## src/rtl/user_out_arbiter.sv

```systemverilog
// Round-robin arbiter that merges NUM_REQ vld/ack streams into one registered, source-tagged stream.
// Optional statistics counters (stat_beats, stat_stall) are built when ARB_STATS_EN is defined.
module user_out_arbiter #(
  parameter int unsigned NUM_REQ      = 4,
  parameter int unsigned REQ_BITS     = 2,
  parameter int unsigned PAYLOAD_BITS = 32,
  parameter int unsigned MAX_BURST    = 16
) (
  input  logic                            clk_user,
  input  logic                            reset_n,
  input  logic [NUM_REQ*PAYLOAD_BITS-1:0] req_data,
  input  logic [NUM_REQ-1:0]              req_vld,
  output logic [NUM_REQ-1:0]              req_ack,
  output logic [PAYLOAD_BITS-1:0]         out_data,
  output logic [REQ_BITS-1:0]             out_src,
  output logic                            out_vld,
  input  logic                            out_ack,
  output logic                            busy
`ifdef ARB_STATS_EN
  ,
  output logic [31:0]                     stat_beats,
  output logic [31:0]                     stat_stall
`endif
);

  typedef enum logic [0:0] {StIdle, StGrant} state_e;

  state_e                  state_q, state_d;
  logic [REQ_BITS-1:0]     ptr_q, ptr_d;
  logic [REQ_BITS-1:0]     gnt_q, gnt_d;
  logic [7:0]              burst_q, burst_d;
  logic [PAYLOAD_BITS-1:0] data_q, data_d;
  logic [REQ_BITS-1:0]     src_q, src_d;
  logic                    vld_q, vld_d;
  logic                    busy_q, busy_d;

  logic                    can_load;
  logic                    gnt_vld;
  logic                    accept;
  logic [7:0]              burst_inc;
  logic                    found;
  logic [REQ_BITS-1:0]     pick;
  logic [REQ_BITS-1:0]     idx;

  assign can_load  = !vld_q || out_ack;
  assign gnt_vld   = req_vld[gnt_q];
  assign accept    = (state_q == StGrant) && gnt_vld && can_load;
  assign burst_inc = (burst_q == 8'(MAX_BURST)) ? burst_q : burst_q + 8'd1;

  always_comb begin
    req_ack = '0;
    if (accept) req_ack[gnt_q] = 1'b1;
  end

  // First valid requester after ptr, wrapping modulo NUM_REQ.
  always_comb begin
    found = 1'b0;
    pick  = '0;
    idx   = '0;
    for (int i = 1; i <= int'(NUM_REQ); i++) begin
      idx = REQ_BITS'((int'(ptr_q) + i) % int'(NUM_REQ));
      if (!found && req_vld[idx]) begin
        found = 1'b1;
        pick  = idx;
      end
    end
  end

  always_comb begin
    state_d = state_q;
    ptr_d   = ptr_q;
    gnt_d   = gnt_q;
    burst_d = burst_q;
    unique case (state_q)
      StIdle: begin
        if (found) begin
          state_d = StGrant;
          gnt_d   = pick;
          burst_d = 8'd0;
        end
      end
      StGrant: begin
        if (accept) burst_d = burst_inc;
        // A stalled output never releases; only a vld drop or a capped burst does.
        if (!gnt_vld || (accept && burst_inc == 8'(MAX_BURST))) begin
          state_d = StIdle;
          ptr_d   = gnt_q;
        end
      end
      default: state_d = StIdle;
    endcase
    busy_d = (state_d == StGrant);
  end

  always_comb begin
    data_d = data_q;
    src_d  = src_q;
    vld_d  = vld_q;
    if (accept) begin
      data_d = req_data[gnt_q*PAYLOAD_BITS +: PAYLOAD_BITS];
      src_d  = gnt_q;
      vld_d  = 1'b1;
    end else if (out_ack) begin
      vld_d  = 1'b0;
    end
  end

  always_ff @(posedge clk_user or negedge reset_n) begin
    if (!reset_n) begin
      state_q <= StIdle;
      ptr_q   <= REQ_BITS'(NUM_REQ - 1);
      gnt_q   <= '0;
      burst_q <= 8'd0;
      data_q  <= '0;
      src_q   <= '0;
      vld_q   <= 1'b0;
      busy_q  <= 1'b0;
    end else begin
      state_q <= state_d;
      ptr_q   <= ptr_d;
      gnt_q   <= gnt_d;
      burst_q <= burst_d;
      data_q  <= data_d;
      src_q   <= src_d;
      vld_q   <= vld_d;
      busy_q  <= busy_d;
    end
  end

  assign out_data = data_q;
  assign out_src  = src_q;
  assign out_vld  = vld_q;
  assign busy     = busy_q;

`ifdef ARB_STATS_EN
  logic [31:0] beats_q, beats_d;
  logic [31:0] stall_q, stall_d;

  always_comb begin
    beats_d = accept ? beats_q + 32'd1 : beats_q;
    stall_d = stall_q;
    if (vld_q && !out_ack && (stall_q != 32'hFFFF_FFFF)) stall_d = stall_q + 32'd1;
  end

  always_ff @(posedge clk_user or negedge reset_n) begin
    if (!reset_n) begin
      beats_q <= 32'd0;
      stall_q <= 32'd0;
    end else begin
      beats_q <= beats_d;
      stall_q <= stall_d;
    end
  end

  assign stat_beats = beats_q;
  assign stat_stall = stall_q;
`endif

endmodule

```

## config.mk

```make
export PLATFORM = asap7
export DESIGN_NAME = user_out_arbiter
export DESIGN_NICKNAME = d
export VERILOG_FILES = /design/src/rtl/user_out_arbiter.sv
export SDC_FILE = /design/constraint.sdc
export NUM_CORES = 1
export LEC_CHECK = 0
export BUFFER_PORTS_ARGS = -buffer_cell BUFx2_ASAP7_75t_R
export CAP_MARGIN = 20
export CORE_MARGIN = 1.5
export CORE_UTILIZATION = 54
export CORNER = TC
export CTS_CLUSTER_DIAMETER = 8
export DETAILED_ROUTE_END_ITERATION = 6
export GPL_TIMING_DRIVEN = 0
export PLACE_DENSITY_LB_ADDON = 0.12
export SLEW_MARGIN = 25
export SYNTH_ARGS = -nofsm -noshare
export SYNTH_HDL_FRONTEND = slang
export SYNTH_SLANG_ARGS = --single-unit
```

## constraint.sdc

```tcl
# times in ps, capacitances in fF
create_clock -name clk_user -period 710 [get_ports clk_user]
set_input_delay 106.5 -clock clk_user [delete_from_list [all_inputs] [get_ports clk_user]]
set_output_delay 106.5 -clock clk_user [all_outputs]
set_load 2 [all_outputs]
```

==> impl_metrics.toml <==
[run_status]
status = "complete, no violations"

[route]
vias = 4908
drt-total-wl_mm = 1.467
dr.pass1.iters = 4
routedWlPerCell_um = 1.969
drc = 0
drtIter0Drc = 118
antenna_left = 0
vias_per_cell = 6.588

[cts]
ctsHoldBuffers = 0
root_buffer = "BUFx2"
htreeDepth = 2
postCtsSetupBuffers = 0
cts_tree = "done"
clk_latency_ps = 58
cts_resized = 0
cts.reportedPaths.clkPinSlew_ps = 44
clockBufferDepth = 2
cts.sinks = 48
numCtsBuffers = 5

[hold_path]
min_path_type = "in2async"

[power_and_ir_drop]
p_leak_uw = 0.05460
ir_drop_v = 0.003216
p_per_area_nw_per_um2 = 9229

[floorplan]
die_width_um = 12.91
die_area_um2 = 166.6
io_pins = 175
core-area_um2 = 96.05
initial_core_util_pct = 55.19
row_count = 36
die_y_um = 12.91

[sta]
period_share_pct = 61.82
final.min_clock_period_ps = 438.9
tightest_slew_ps = 62.27
rsz0062_at_grt = "false"
tns_ps = 0
final_max_slew_viol_count = 0
max_slew_margin_pct = 80.54
whs_ps = 43.56
setup_viol = 0
hold_viol = 0
fmaxAchievable_ghz = 2.278
clock_skew_ps = 6.177

[critical_path]
critPathRequiredTime_ps = 604
worst-setup-path-type = "reg2out"
ff2ff_setup_slack_ps = 400
start_kind = "flop"
reg2reg_depth = 5
end_kind = "output port"
arrival_ps = 332
crit-reg2reg-launch = "burst_q[0]"
rr_endpoint = "ptr_q[1]"
critPathMaxFanout = 10

[cells_and_area]
final_net_count = 807
drive_above_1_share_pct = 56.46
layout_commonest_cell = "BUFx2"
n_antenna_cell = 0
area_growth_syn_to_layout_pct = 34.10
final_cell_mix = "BUFx2 (204), AO21x1 (103), AND2x2 (67)"

[synthesis]
yosys.area_share.simple_pct = 22.99
synth-compound-area-share_pct = 32.76
synthArstFlopShare_pct = 100.0
synth_flop_cell = "DFFASRHQNx1"
synth-xor-area-share_pct = 0
synth.avg_cell_area_um2 = 0.1197
ys_warn_count = 1
yosysSeqAreaShare_pct = 34.32
yosysUniqueCellTypes = 28
synth_seq_cells = 48
syn_inst = 443
synthAdderAreaFrac_pct = 0
synth_comb_area_leader = "compound AO/OA/AOI/OAI gates"
syn_area_um2 = 53.01

[global_route]
grt_first_pass_wirelength_mm = 2.309
grt_pass1_vias = 4830
overflow = 0
grt_use_total_pct = 10.60
grt_max_degree = 49

[run]
cap_violations = 0

[placement]
io_buffers = 173
hpwl_mm = 1.183
gp_congestion = 0.5348
==> how the worst max path moves through the flow <==
stage / start / to / slack, ps / cells after the start
finish: gnt_q[1] / req_ack[0] / 271 / 8
global route: gnt_q[1] / req_ack[2] / 257 / 8
detailed placement: req_vld[2] / req_ack[0] / 282 / 8
global placement: req_vld[2] / req_ack[2] / 286 / 8
CTS: gnt_q[1] / req_ack[3] / 271 / 8
floorplan: req_vld[3] / req_ack[0] / 331 / 6
==> through the flow <==
step | worst slack (ps) | power [µW] | std cells | util [%] | area [µm²]
3_3_place_gp | 285.9 | 608.3 | 735 | 72.65 | 69.78
5_1_grt | 256.9 | 684.6 | 745 | 74.01 | 71.09
2_1_floorplan | 330.9 | 521.4 | 490 | - | 55.07
3_5_place_dp | 282.4 | 615.5 | 735 | 72.65 | 69.78
4_1_cts | 270.7 | 657.1 | 743 | 73.47 | 70.57
6_report | 271.1 | 656.1 | 745 | 74.01 | 71.09
==> state kept, by name, summed over array words and instances (netlist names) <==
signal    cells
burst_q       8
out_data     32
gnt_q         2
ptr_q         2
busy          1
out_vld       1
out_src       2
==> critical path, cell delays in order (launching register included) <==
cell	delay (ps)
DFFASRHQNx1	67
BUFx6f	24
NAND2x1	9
OA211x2	36
BUFx6f	21
NOR3x2	28
BUFx3	37
AND3x1	27
BUFx2	22
==> logic make-up (layout without fill, tap and decap cells) <==
family / Yosys count / count (layout)
compound gates: 173 / 173
buf+inv: 85 / 268
other cells: 1 / 48
simple gates: 136 / 136
flops: 48 / 48
==> power breakdown <==
part           switching, µW  internal (µW)
clock network           25.8           17.2
logic                    219            247
registers               16.7            130
==> cell usage after synthesis, drive strengths merged, types with 2 or more instances <==
library cell	count	area share (%)
AO21	109	18
AND2	67	11
INV	50	4.1
DFFASRHQN	48	34
OR2	40	6.6
OA211	38	8.4
BUF	35	5.7
AND3	8	1.3
OA21	8	1.5
NAND2	7	1.2
OAI21	6	1.3
OR3	6	0.99
AOI21	4	0.88
OR4	3	0.58
AOI211	2	0.66
NOR2	2	0.33
OA31	2	0.83
==> cell type report <==
| type | instances | area (µm²) |
|---|---|---|
| multi-input cells | 309 | 29.55 |
| fillers | 571 | 24.96 |
| flip-flops and latches | 48 | 18.20 |
| repair buffers | 175 | 13.14 |
| plain buffers | 35 | 3.033 |
| inverters | 50 | 2.187 |
| well taps | 72 | 2.100 |
| tie cells | 48 | 2.100 |
| clock buffers | 7 | 0.7144 |
| clock inverters | 1 | 0.07290 |
==> per-layer routing <==
metal | wire [µm] | share of wire [%] | GRT usage, %
M7 | 0 | 0 | 0
M6 | 0 | 0 | 0
M5 | 122 | 8.3 | 5.293
M4 | 211 | 14 | 4.860
M3 | 635 | 43 | 19.31
M2 | 496 | 34 | 23.07
No activity file was read; power rests on OpenSTA's default activity.
